## config.mk

```make
export PLATFORM = ihp-sg13g2
export DESIGN_NAME = irq_arbiter
export DESIGN_NICKNAME = d
export VERILOG_FILES = /design/src/rtl/irq_arbiter.sv
export SDC_FILE = /design/constraint.sdc
export NUM_CORES = 1
export LEC_CHECK = 0
export BUFFER_PORTS_ARGS = -buffer_cell sg13g2_buf_2
export CORE_MARGIN = 35
export CORE_UTILIZATION = 49
export CTS_CLUSTER_DIAMETER = 60
export DETAILED_ROUTE_END_ITERATION = 6
export PLACE_DENSITY = 0.79
export SLEW_MARGIN = 10
export SYNTH_ARGS = -nofsm -noshare
export SYNTH_HDL_FRONTEND = slang
export SYNTH_SLANG_ARGS = --single-unit
```

## constraint.sdc

```tcl
create_clock -name clk -period 1.2 [get_ports clk]
set_input_delay 0.3 -clock clk [delete_from_list [all_inputs] [get_ports clk]]
set_output_delay 0.3 -clock clk [all_outputs]
set_load 0.01 [all_outputs]
```

## src/rtl/irq_arbiter.sv

```systemverilog
// Interrupt/exception arbiter feeding the CPU control decoder: latches peripheral
// request edges, masks them, picks one event by fixed priority and records cause/EPC.
module irq_arbiter #(
   parameter int NSRC = 4
) (
   input  logic            clk,
   input  logic            reset,
   input  logic [NSRC-1:0] irq_src,
   input  logic            mask_wr,
   input  logic [NSRC-1:0] mask_wdata,
   input  logic            pchigh,
   input  logic            exc_req,
   input  logic [31:0]     pc_in,
   input  logic            eret,
   output logic            irq_out,
   output logic            exc_out,
   output logic [2:0]      cause,
   output logic [31:0]     epc,
   output logic [NSRC-1:0] irq_mask,
   output logic            in_service,
   output logic            dbl_fault
);

   typedef enum logic [1:0] {IDLE, TAKE_EXC, TAKE_IRQ, SERVICE} state_e;

   state_e          state_q, state_d;
   logic [NSRC-1:0] prev_q, prev_d;
   logic [NSRC-1:0] pend_q, pend_d;
   logic [NSRC-1:0] mask_q, mask_d;
   logic [31:0]     epc_q, epc_d;
   logic [2:0]      cause_q, cause_d;
   logic            dbl_q, dbl_d;

   logic [NSRC-1:0] eligible, win_onehot;
   logic [2:0]      win_cause;
   logic            accept_exc, accept_irq;

   assign eligible = pend_q & mask_q;

   // Scan from the top down so the lowest eligible index is the last to overwrite.
   always_comb begin
      win_onehot = '0;
      win_cause  = '0;
      for (int i = NSRC - 1; i >= 0; i--) begin
         if (eligible[i]) begin
            win_onehot    = '0;
            win_onehot[i] = 1'b1;
            win_cause     = 3'(i + 1);
         end
      end
   end

   // NOTE: every signal gets a default at the top so no path leaves it unassigned (no latch).
   always_comb begin
      state_d    = state_q;
      accept_exc = 1'b0;
      accept_irq = 1'b0;
      case (state_q)
         IDLE: begin
            if (!pchigh) begin
               if (exc_req) begin
                  accept_exc = 1'b1;
                  state_d    = TAKE_EXC;
               end else if (|eligible) begin
                  accept_irq = 1'b1;
                  state_d    = TAKE_IRQ;
               end
            end
         end
         TAKE_EXC, TAKE_IRQ: state_d = SERVICE;
         SERVICE:            if (eret) state_d = IDLE;
         default:            state_d = IDLE;
      endcase
   end

   always_comb begin
      prev_d  = irq_src;
      // A fresh edge re-arms the bit even if the same source is being accepted now.
      pend_d  = (pend_q & ~(accept_irq ? win_onehot : '0)) | (irq_src & ~prev_q);
      mask_d  = mask_wr ? mask_wdata : mask_q;
      epc_d   = (accept_exc || accept_irq) ? pc_in : epc_q;
      cause_d = cause_q;
      if (accept_exc)                         cause_d = 3'd7;
      else if (accept_irq)                    cause_d = win_cause;
      else if (state_q == SERVICE && eret)    cause_d = 3'd0;
      // An exception that cannot be entered (kernel mode, or already in a handler) is fatal.
      dbl_d   = dbl_q | (exc_req & ((state_q != IDLE) | pchigh));
   end

   // NOTE: sequential state uses non-blocking assignments so all flops update together.
   always_ff @(posedge clk or negedge reset) begin
      if (!reset) begin
         state_q <= IDLE;
         prev_q  <= '0;
         pend_q  <= '0;
         mask_q  <= '0;
         epc_q   <= '0;
         cause_q <= '0;
         dbl_q   <= 1'b0;
      end else begin
         state_q <= state_d;
         prev_q  <= prev_d;
         pend_q  <= pend_d;
         mask_q  <= mask_d;
         epc_q   <= epc_d;
         cause_q <= cause_d;
         dbl_q   <= dbl_d;
      end
   end

   always_comb begin
      irq_out    = (state_q == TAKE_IRQ);
      exc_out    = (state_q == TAKE_EXC);
      in_service = (state_q != IDLE);
      cause      = cause_q;
      epc        = epc_q;
      irq_mask   = mask_q;
      dbl_fault  = dbl_q;
   end

endmodule

```

After elaboration in Yosys (flattened, before gate mapping)
Index checks and enable logic that the tools add are counted.
- word-level logic and storage cells: 54
- flip-flop bits (word level): 50
- input port bits: 46
- reductions and logical operators: 8
- eq/ne operators: 6
- mux-type cells: 24
- bitwise logic cells: 9
- operator list (operator ; count):
    $mux 3 ; 7
    $mux 4 ; 5
    $and 4x4->4 ; 3
    $mux 2 ; 4
    $not 4->4 ; 2
    $mux 1 ; 7
    $pmux 2 s3 ; 1
    $eq 2x2->1 const B ; 2
    $ne 2x2->1 const B ; 2
    $or 4x4->4 ; 1
    $reduce_or 4->1 ; 1
    $ne 3x3->1 const B ; 1
    $reduce_and 3->1 ; 1
    $reduce_bool 3->1 ; 1
    $eq 2x1->1 const B ; 1
    $logic_not 2->1 ; 1
    $or 1x1->1 ; 2
    $reduce_bool 2->1 ; 1
    $reduce_or 2->1 ; 1
    $and 1x1->1 ; 1
    $logic_and 1x1->1 ; 1
    $logic_or 1x1->1 ; 1

Depth between registers and ports, before layout
Gate-level depths: netlist of run 1.
- depth after elaboration: 10
- gate-level depth with buffers: 6

Worst setup path after synthesis of run 1
OpenSTA, ideal clock, no wires.
- kind: flip-flop to flip-flop
- start: register mask_q[1] (netlist: irq_mask[1])
- end: register epc_q[10] (netlist: epc[10])
- setup time: 122 ps
- path buffers: 2
- setup slack: 171 ps
- stages on the path, launching flop included: 7
- arrival time: 907 ps
- period minus slack after synthesis: 1029 ps
- cell sequence: dfrbpq_1 > a22oi_1 > nand2_1 > o21ai_1 > buf_8 > buf_16 > mux2_1
- word-level cells in the longest chain between the ends: 7
- ends and longest elaborated chain (item ; line ; text):
    from (decl) ; 29 ; logic [NSRC-1:0] mask_q, mask_d;
    from (signal assigned) ; 104 ; mask_q <= mask_d;
    $and 4x4->4 ; 38 ; assign eligible = pend_q & mask_q;
    $reduce_or 4->1 ; 64 ; end else if (|eligible) begin
    $mux 1 ; 64 ;
    $mux 1 ; 61 ; if (exc_req) begin
    $mux 1 ; 60 ; if (!pchigh) begin
    $mux 1 ; 58 ; case (state_q)
    $logic_or 1x1->1 ; 81 ; epc_d = (accept_exc || accept_irq) ? pc_in : epc_q;
    to (signal assigned) ; 105 ; epc_q <= epc_d;
    to (decl) ; 30 ; logic [31:0] epc_q, epc_d;
Every way passes these cells.
A chain may end at the register's enable or synchronous reset.

Worst setup path in the final report of run 1
- start: register mask_q[1] (netlist: irq_mask[1])
- end: register epc_q[4] (netlist: epc[4])
Same word-level chain as after synthesis.

==> results of run 1 <==
==> final cells by class <==
| cell class | count | area share, % |
|---|---|---|
| clock buffer | 9 | 2.772 |
| sequential | 50 | 51.98 |
| multi-input combinational | 83 | 22.99 |
| inverter | 5 | 0.5776 |
| timing repair buffer | 110 | 20.99 |
| clock inverter | 6 | 0.6931 |
==> placed cells by master (no fill, tap or decap), types with 2 or more instances in the layout <==
cell type	instances
a21oi_1	6
inv_1	11
nand2b_1	2
a21o_1	4
mux2_1	32
buf_4	10
o21ai_1	10
and2_1	2
buf_2	92
nand3_1	2
buf_1	16
dfrbpq_1	50
mux2_2	3
nor2_1	2
nand2_1	10
nor2b_1	3
a22oi_1	3
==> final timing paths <==
check	from	end
worst max register to register	irq_mask[1]	epc[4]
max in group asynchronous	reset	epc[7]
min in group asynchronous	reset	epc[23]
worst min-delay path	irq_src[0]	prev_q[0]
worst min register to register	prev_q[1]	pend_q[1]
worst max-delay path	irq_mask[1]	epc[4]
==> per-stage QoR <==
stage	instance area (µm²)	instances	hold slack [ps]	power, W	worst slack [ps]
floorplan	3720	142	244.4	0.003948	170.7
global placement	4547	248	248.0	0.004626	36.98
detailed placement	4547	248	249.3	0.004663	6.376
CTS	4710	263	148.0	0.005302	34.99
global route	4712	263	132.4	0.005462	24.04
finish	4712	263	160.9	0.005232	82.23
==> logic make-up (layout without fill, tap and decap cells) <==
kind of cell    Yosys count  count (layout)
buf+inv                   9             130
flops                    50              50
simple gates             25              25
compound gates           23              23
mux                      35              35
==> cells in the mapped netlist, drive strengths merged <==
master	n	area share [%]
nand3	2	0.49
nor2	2	0.39
or3	1	0.34
nor4	1	0.29
nor3	1	0.24
a22oi	3	0.88
dfrbpq	50	66
nor2b	3	0.73
o21ai	10	2.4
and2	2	0.49
mux2	35	17
nand2	10	2.0
a21oi	6	1.5
a21o	4	1.4
nand2b	2	0.49
and3	1	0.34
buf	4	4.3
inv	5	0.73
==> layer usage <==
layer	vias to the layer above	GRT usage [%]	part of all wire, %
Metal5	-	0	0
Metal4	0	0	0.98
Metal3	23	7.697	45
Metal2	649	11.23	54
Metal1	778	-	-
==> registers in the layout, indices dropped and copies added (netlist names) <==
signal	count
epc	32
prev_q	4
irq_mask	4
state_q	2
cause	3
dbl_fault	1
pend_q	4
==> report_power, final <==
part | switching, W | internal (W)
clock | 0.000349 | 0.000291
combinational | 0.000568 | 0.000738
sequential | 0.000219 | 0.00307
total | 0.00114 | 0.00410
==> impl_metrics.env, run 1 <==
export IMPL_rows=22
export IMPL_worstPathCellList="a22oi_1 > nand2_1 > o21ai_1 > buf_4 > buf_1 > mux2_2"
export IMPL_synth_mux_area_share_pct=17.22
export IMPL_die_h_um=157.1
export IMPL_netlist_area_um2=3720
export IMPL_antenna_cells=0
export IMPL_synth_seq_cells=50
export IMPL_slowest_stage="dfrbpq_1"
export IMPL_htree_levels=3
export IMPL_multi_input_area_um2=1083
export IMPL_wl_metal3_um=3849
export IMPL_critPathBufInv=2
export IMPL_grt_usage_pct=4.643
export IMPL_seq_area_frac_synth_pct=65.86
export IMPL_drt_initial_drc_count=76
export IMPL_numClockSinks=50
export IMPL_grt_pass1_vias=1547
export IMPL_nets=305
export IMPL_cts_buffer_depth=2
export IMPL_drv_cap=0
export IMPL_arrival_ps=1230
export IMPL_area_growth_pct=26.68
export IMPL_postRouteAntennaNets=0
export IMPL_grt_max_degree=9
export IMPL_hold_depth=1
export IMPL_fin_worst_skew_ps=5.333
export IMPL_fmax_mhz=894.6
export IMPL_syn_area_per_cell_um2=26.19
export IMPL_die_area_um2=24690
export IMPL_slowest_delay_ps=210
export IMPL_rsz0062_at_grt="false"
export IMPL_postCtsSetupBuffers=0
export IMPL_clk_latency_ps=230
export IMPL_crit_type="flop to flop"
export IMPL_vias=1450
export IMPL_post_cts_resized=0
export IMPL_setup_tns_ps=0
export IMPL_n_tap_cell=0
export IMPL_synth_compound_area_share_pct=6.143
export IMPL_wl_um=8606
export IMPL_ys_types=20
export IMPL_yosys_area_share_xor_xnor_pct=0
export IMPL_die_width_um=157.1
export IMPL_grt_overflow=0
export IMPL_dr_wl_metal4_um=84
export IMPL_hold_buffers=0
export IMPL_path_max_fanout=8
export IMPL_io_pin_count=89
export IMPL_period_minus_slack_ps=1118
export IMPL_drv_fanout=0
export IMPL_grt_pass1_wl_um=11700
export IMPL_cp_end_kind="flop"
export IMPL_timing_final_hold_violations=0
export IMPL_slew_headroom_pct=91.47
export IMPL_n_fill_cell=368
export IMPL_cts_made_buffers=9
export IMPL_yosys_area_share_simple_pct=5.756
export IMPL_root_buffer="buf_4"
export IMPL_firstDrtPassIters=4
export IMPL_path_depth=6
export IMPL_synth_net_count=188
export IMPL_gp_congestion=0.5648
export IMPL_synth_comb_area_leader="multiplexers"
export IMPL_drc_errors=0
export IMPL_setup_viol=0
export IMPL_critical_path_required_ps=1310
export IMPL_final_layout_size_suffix_gt1_share_pct=40.30
export IMPL_wl_metal2_um=4672
export IMPL_layout_worst_path_cycle_share_pct=93.15
export IMPL_status="finished clean"
export IMPL_dp_hpwl_um=7367
export IMPL_maxSlewViolCount=0
export IMPL_coreArea_um2=7225
export IMPL_powerDensity_nw_per_um2=1110
export IMPL_critPathTopFamily="buffers and inverters"
export IMPL_cts_clk_slew_worst_paths_ps=50
export IMPL_ff2ff_setup_slack_ps=80
export IMPL_place_port_buffers=88
export IMPL_post_drt_wl_per_cell_um=32.72
export IMPL_start_util_pct=51.48
export IMPL_hp_class="primary input to flop"
export IMPL_antenna_found_initial=0
export IMPL_cts_tree="done"
export IMPL_syn_inst=142
export IMPL_ys_warn_count=1
export IMPL_ir_drop_v=0.007198
export IMPL_worst_pin_slew_ps=213.9
export IMPL_r2r_cells=6
export IMPL_vias_per_cell=5.513
export IMPL_start_kind="flop"
export IMPL_fin_util_pct=65.22
export IMPL_register_area_um2=2449
export IMPL_p_leak_nw=186.0
No activity file was read; power rests on OpenSTA's default activity.
==> inputs of run 2 (changes only) <==
Settings changed: RECOVER_POWER set to 25.
==> run 2 against run 1 <==
Sequential share of layout area rose by 0.26 points. Worst hold slack got worse by 1.8 ps. Global-route usage did not move. Combinational power barely moved. Design area fell by 0.50%. Sequential cell count did not move. First-iteration DRC count fell by 1.3%. Critical path type unchanged. Largest cell class unchanged. Largest power group unchanged. Highest routed layer unchanged.
==> impl_metrics.env, run 2 (synthesis results as in run 1) <==
export IMPL_status="finished clean"
export IMPL_final_cell_mix="buf_2, dfrbpq_1, mux2_1"
export IMPL_rows=22
export IMPL_fin_util_pct=64.89
export IMPL_coreArea_um2=7225
export IMPL_grt_pass1_vias=1547
export IMPL_powerDensity_nw_per_um2=1115
export IMPL_hold_ws_ps=159.0
export IMPL_antenna_found_initial=0
export IMPL_grt_overflow=0
export IMPL_fmax_mhz=896.4
export IMPL_hold_depth=1
export IMPL_fin_worst_skew_ps=5.317
export IMPL_root_buffer="buf_4"
export IMPL_drv_fanout=0
export IMPL_postRouteAntennaNets=0
export IMPL_period_minus_slack_ps=1116
export IMPL_place_port_buffers=88
export IMPL_seqPwrFrac_pct=62.9
export IMPL_path_depth=6
export IMPL_n_tap_cell=0
export IMPL_grt_pass1_wl_um=11700
export IMPL_drc_errors=0
export IMPL_worst_pin_slew_ps=214.7
export IMPL_final_common_cell="buf_2"
export IMPL_slowest_delay_ps=210
export IMPL_slew_headroom_pct=91.44
export IMPL_cts_buffer_depth=2
export IMPL_dr_wl_metal4_um=83
export IMPL_setup_viol=0
export IMPL_rsz0062_at_grt="false"
export IMPL_nets=305
export IMPL_io_pin_count=89
export IMPL_hp_class="primary input to flop"
export IMPL_largest_register_ffs=32
export IMPL_timing_final_hold_violations=0
export IMPL_final_layout_size_suffix_gt1_share_pct=38.40
export IMPL_finish_instance_area_um2=4688
export IMPL_maxSlewViolCount=0
export IMPL_dp_hpwl_um=7367
export IMPL_critPathBufInv=2
export IMPL_gp_congestion=0.5648
export IMPL_area_growth_pct=26.05
export IMPL_die_h_um=157.1
export IMPL_combPwrFrac_pct=24.9
export IMPL_p_switching_w=0.001137
export IMPL_drt_initial_drc_count=75
export IMPL_ir_drop_v=0.007217
export IMPL_pwr_share_clk_pct=12.2
export IMPL_setup_tns_ps=0
export IMPL_critical_path_required_ps=1320
export IMPL_worstPathCellList="a22oi_1 > nand2_1 > o21ai_1 > buf_4 > buf_1 > mux2_2"
export IMPL_firstDrtPassIters=4
export IMPL_drv_cap=0
export IMPL_numClockSinks=50
export IMPL_clk_latency_ps=230
export IMPL_path_max_fanout=8
export IMPL_hold_buffers=0
export IMPL_die_area_um2=24690
export IMPL_layout_worst_path_cycle_share_pct=92.97
export IMPL_cts_made_buffers=9
export IMPL_start_util_pct=51.48
export IMPL_htree_levels=3
export IMPL_dpl_cell_area_um2=4547
export IMPL_start_kind="flop"
export IMPL_post_drt_wl_per_cell_um=32.65
export IMPL_critPathTopFamily="buffers and inverters"
export IMPL_antenna_cells=0
export IMPL_intPower_w=0.004091
export IMPL_wl_metal3_um=3849
export IMPL_slowest_stage="dfrbpq_1"
export IMPL_switching_share_pct=21.75
export IMPL_cts_tree="done"
export IMPL_wl_metal2_um=4654
export IMPL_r2r_cells=6
export IMPL_grt_max_degree=9
export IMPL_cp_end_kind="flop"
export IMPL_die_width_um=157.1
export IMPL_crit_type="flop to flop"
export IMPL_p_leak_nw=186.0
export IMPL_arrival_ps=1230
export IMPL_wl_um=8587
export IMPL_cts_clk_slew_worst_paths_ps=50
export IMPL_vias_per_cell=5.532
export IMPL_grt_usage_pct=4.643
export IMPL_power_total_w=0.005228
export IMPL_vias=1455
## run 2: power groups by stage
stage,Sequential (W),Combinational (W),Clock (W)
after global placement,0.00330,0.00132,0
after detailed placement,0.00332,0.00134,0
after floorplan,0.00340,0.000551,0
after global routing,0.00333,0.00142,0.000702
after CTS,0.00329,0.00135,0.000660
final,0.00329,0.00130,0.000640
## run 2: worst paths after layout
check	slack [ps]	from	to
min in group asynchronous	380	reset	epc[23]
max reg2reg	80	irq_mask[1]	epc[4]
max	80	irq_mask[1]	epc[4]
min	160	irq_src[0]	prev_q[0]
max in group asynchronous	340	reset	epc[3]
min reg2reg	260	prev_q[1]	pend_q[1]
## run 2: routing by layer
layer   vias to the layer above  share of wire (%)  track usage [%]
Metal2                      652                 54            11.23
Metal4                        0               0.97                0
Metal5                        -                  0                0
Metal3                       25                 45            7.697
Metal1                      778                  -                -
## run 2: worst reg2reg max path: cells and delay by family (launching register included)
family | cells | stage delay (ps)
buffers and inverters | 2 | 300
and+or+nand+nor | 1 | 70
DFF | 1 | 210
muxes | 1 | 210
AOI/OAI and AO/OA | 2 | 210
## run 2: timing repair
item                                    in CTS  in global routing
endpoints found under the setup margin       0                  8
resized for setup                            0                  1
setup buffers                                0                  0
## run 2: cell type report
cell class	count	area, µm²
timing repair buffer	110	965.3
sequential	50	2449
clock inverter	6	32.66
multi-input combinational	83	1083
fill	374	2537
clock buffer	9	130.6
inverter	5	27.22
## run 2: per-stage QoR
step	setup WS [ps]	instances
2_1_floorplan	170.7	142
3_3_place_gp	36.98	248
3_5_place_dp	6.376	248
4_1_cts	34.99	263
5_1_grt	24.04	263
6_report	84.38	263
==> inputs of run 3 (changes only) <==
Clock period 1.2 ns to 1.1 ns, I/O delays scaled along.
==> run 3 against run 2 <==
Non-clock buffer count up 4. Combinational power up 10%. Wire length down 2.9%. Clock skew down 0.51 ps. Critical path depth unchanged. Sequential power up 8.8%.
==> impl_metrics.env, run 3 (synthesis results as in run 1) <==
export IMPL_slowest_stage="dfrbpq_1"
export IMPL_fmax_mhz=960.2
export IMPL_antenna_found_initial=0
export IMPL_start_util_pct=51.48
export IMPL_maxSlewViolCount=0
export IMPL_rsz0062_at_grt="true"
export IMPL_dpl_cell_area_um2=4567
export IMPL_dr_wl_metal4_um=9
export IMPL_drv_cap=0
export IMPL_antenna_cells=0
export IMPL_min_from="irq_src[0]"
export IMPL_layout_worst_path_cycle_share_pct=94.67
export IMPL_cts_made_buffers=9
export IMPL_worst_pin_slew_ps=210.8
export IMPL_vias=1446
export IMPL_r2r_start="pend_q[2]"
export IMPL_cts_tree="done"
export IMPL_nets=309
export IMPL_finish_instance_area_um2=4741
export IMPL_die_width_um=157.1
export IMPL_drc_errors=0
export IMPL_numClockSinks=50
export IMPL_wl_metal3_um=3726
export IMPL_rows=22
export IMPL_grt_pass1_wl_um=11950
export IMPL_post_drt_wl_per_cell_um=31.24
export IMPL_n_tap_cell=0
export IMPL_slowest_delay_ps=190
export IMPL_fin_worst_skew_ps=4.809
export IMPL_slew_headroom_pct=91.59
export IMPL_grt_overflow=0
export IMPL_critPathMostFrequentCell="buf_4"
export IMPL_die_area_um2=24690
export IMPL_drt_initial_drc_count=82
export IMPL_status="finished clean"
export IMPL_die_h_um=157.1
export IMPL_grt_max_degree=9
export IMPL_setup_tns_ps=0
export IMPL_critPathBufInv=2
export IMPL_setup_viol=0
export IMPL_area_growth_pct=27.46
export IMPL_period_minus_slack_ps=1041
export IMPL_vias_per_cell=5.416
export IMPL_cts_clk_slew_worst_paths_ps=50
export IMPL_final_layout_size_suffix_gt1_share_pct=38.95
export IMPL_io_pin_count=89
export IMPL_place_port_buffers=88
export IMPL_wl_um=8342
export IMPL_hold_buffers=0
export IMPL_crit_start="pend_q[2]"
export IMPL_powerDensity_nw_per_um2=1204
export IMPL_critical_path_required_ps=1210
export IMPL_arrival_ps=1160
export IMPL_p_leak_nw=185.8
export IMPL_grt_usage_pct=4.687
export IMPL_firstDrtPassIters=4
export IMPL_start_kind="flop"
export IMPL_gp_congestion=0.5650
export IMPL_grt_pass1_vias=1653
export IMPL_clk_latency_ps=230
export IMPL_worstPathCellList="a22oi_1 > nand2_1 > o21ai_1 > buf_4 > buf_4 > mux2_1"
export IMPL_htree_levels=3
export IMPL_critPathTopFamily="buffers and inverters"
export IMPL_coreArea_um2=7225
export IMPL_drv_fanout=0
export IMPL_postRouteAntennaNets=0
export IMPL_dp_hpwl_um=7173
export IMPL_largest_register_ffs=32
export IMPL_cts_buffer_depth=2
export IMPL_wl_metal2_um=4607
export IMPL_crit_type="flop to flop"
export IMPL_hp_class="primary input to flop"
export IMPL_root_buffer="buf_4"
export IMPL_timing_final_hold_violations=0
export IMPL_path_max_fanout=8
export IMPL_cp_end_kind="flop"
export IMPL_ir_drop_v=0.009160
export IMPL_fin_util_pct=65.62
export IMPL_final_common_cell="buf_2"
export IMPL_final_cell_mix="buf_2, dfrbpq_1, mux2_1"
==> run 3: changes by cell type in the layout (fill, tap and decap cells not counted), sizes merged <==
| cell | change |
|---|---|
| buf | +4 |
==> run 3: layout make-up <==
type / instances / area, µm²
clock inverters: 6 / 32.66
multi-input cells: 83 / 1087
flip-flops and latches: 50 / 2449
repair buffers: 114 / 1014
inverters: 5 / 27.22
clock buffers: 9 / 130.6
fillers: 355 / 2484
==> run 3: worst reg2reg max path, delay by kind of cell, from the launching register on <==
| kind | cells | stage delay (ps) |
|---|---|---|
| AOI/OAI and AO/OA | 2 | 220 |
| buffers and inverters | 2 | 270 |
| DFF | 1 | 190 |
| muxes | 1 | 180 |
| and+or+nand+nor | 1 | 70 |
==> run 3: stage by stage <==
step                hold WS [ps]  power (W)  cells  worst slack (ps)
finish                     134.3   0.005706    267             58.58
global route               108.9   0.005991    267            -25.68
CTS                        125.6   0.005781    266             30.34
detailed placement         247.3   0.005079    251             18.95
global placement           247.7   0.005050    251             35.54
floorplan                  244.4   0.004307    142             70.69
==> run 3: worst paths after layout <==
| path | slack (ps) | cells after the start | to |
|---|---|---|---|
| setup / recovery | 60 | 6 | epc[5] |
| hold / removal | 130 | 1 | prev_q[0] |
| hold reg to reg | 260 | 1 | pend_q[3] |
| setup reg to reg | 60 | 6 | epc[5] |
| min in group asynchronous | 430 | 2 | epc[17] |
| max in group asynchronous | 350 | 3 | epc[31] |
==> run 3: layer usage <==
metal,vias up,part of all wire (%),track usage [%]
Metal4,0,0.11,0
Metal2,649,55,11.21
Metal5,-,0,0
Metal3,4,45,7.869
Metal1,793,-,-
==> run 3: where the power goes <==
part | total, W | internal, W | switching, W
clock network | 0.000698 | 0.000318 | 0.000381
registers | 0.00358 | 0.00334 | 0.000232
logic | 0.00143 | 0.000816 | 0.000615
total | 0.00571 | 0.00448 | 0.00123
==> run 3: timing repair <==
item / CTS / global route
endpoints found under the setup margin: 0 / 32
gates resized for setup: 0 / 6
setup buffers: 0 / 1
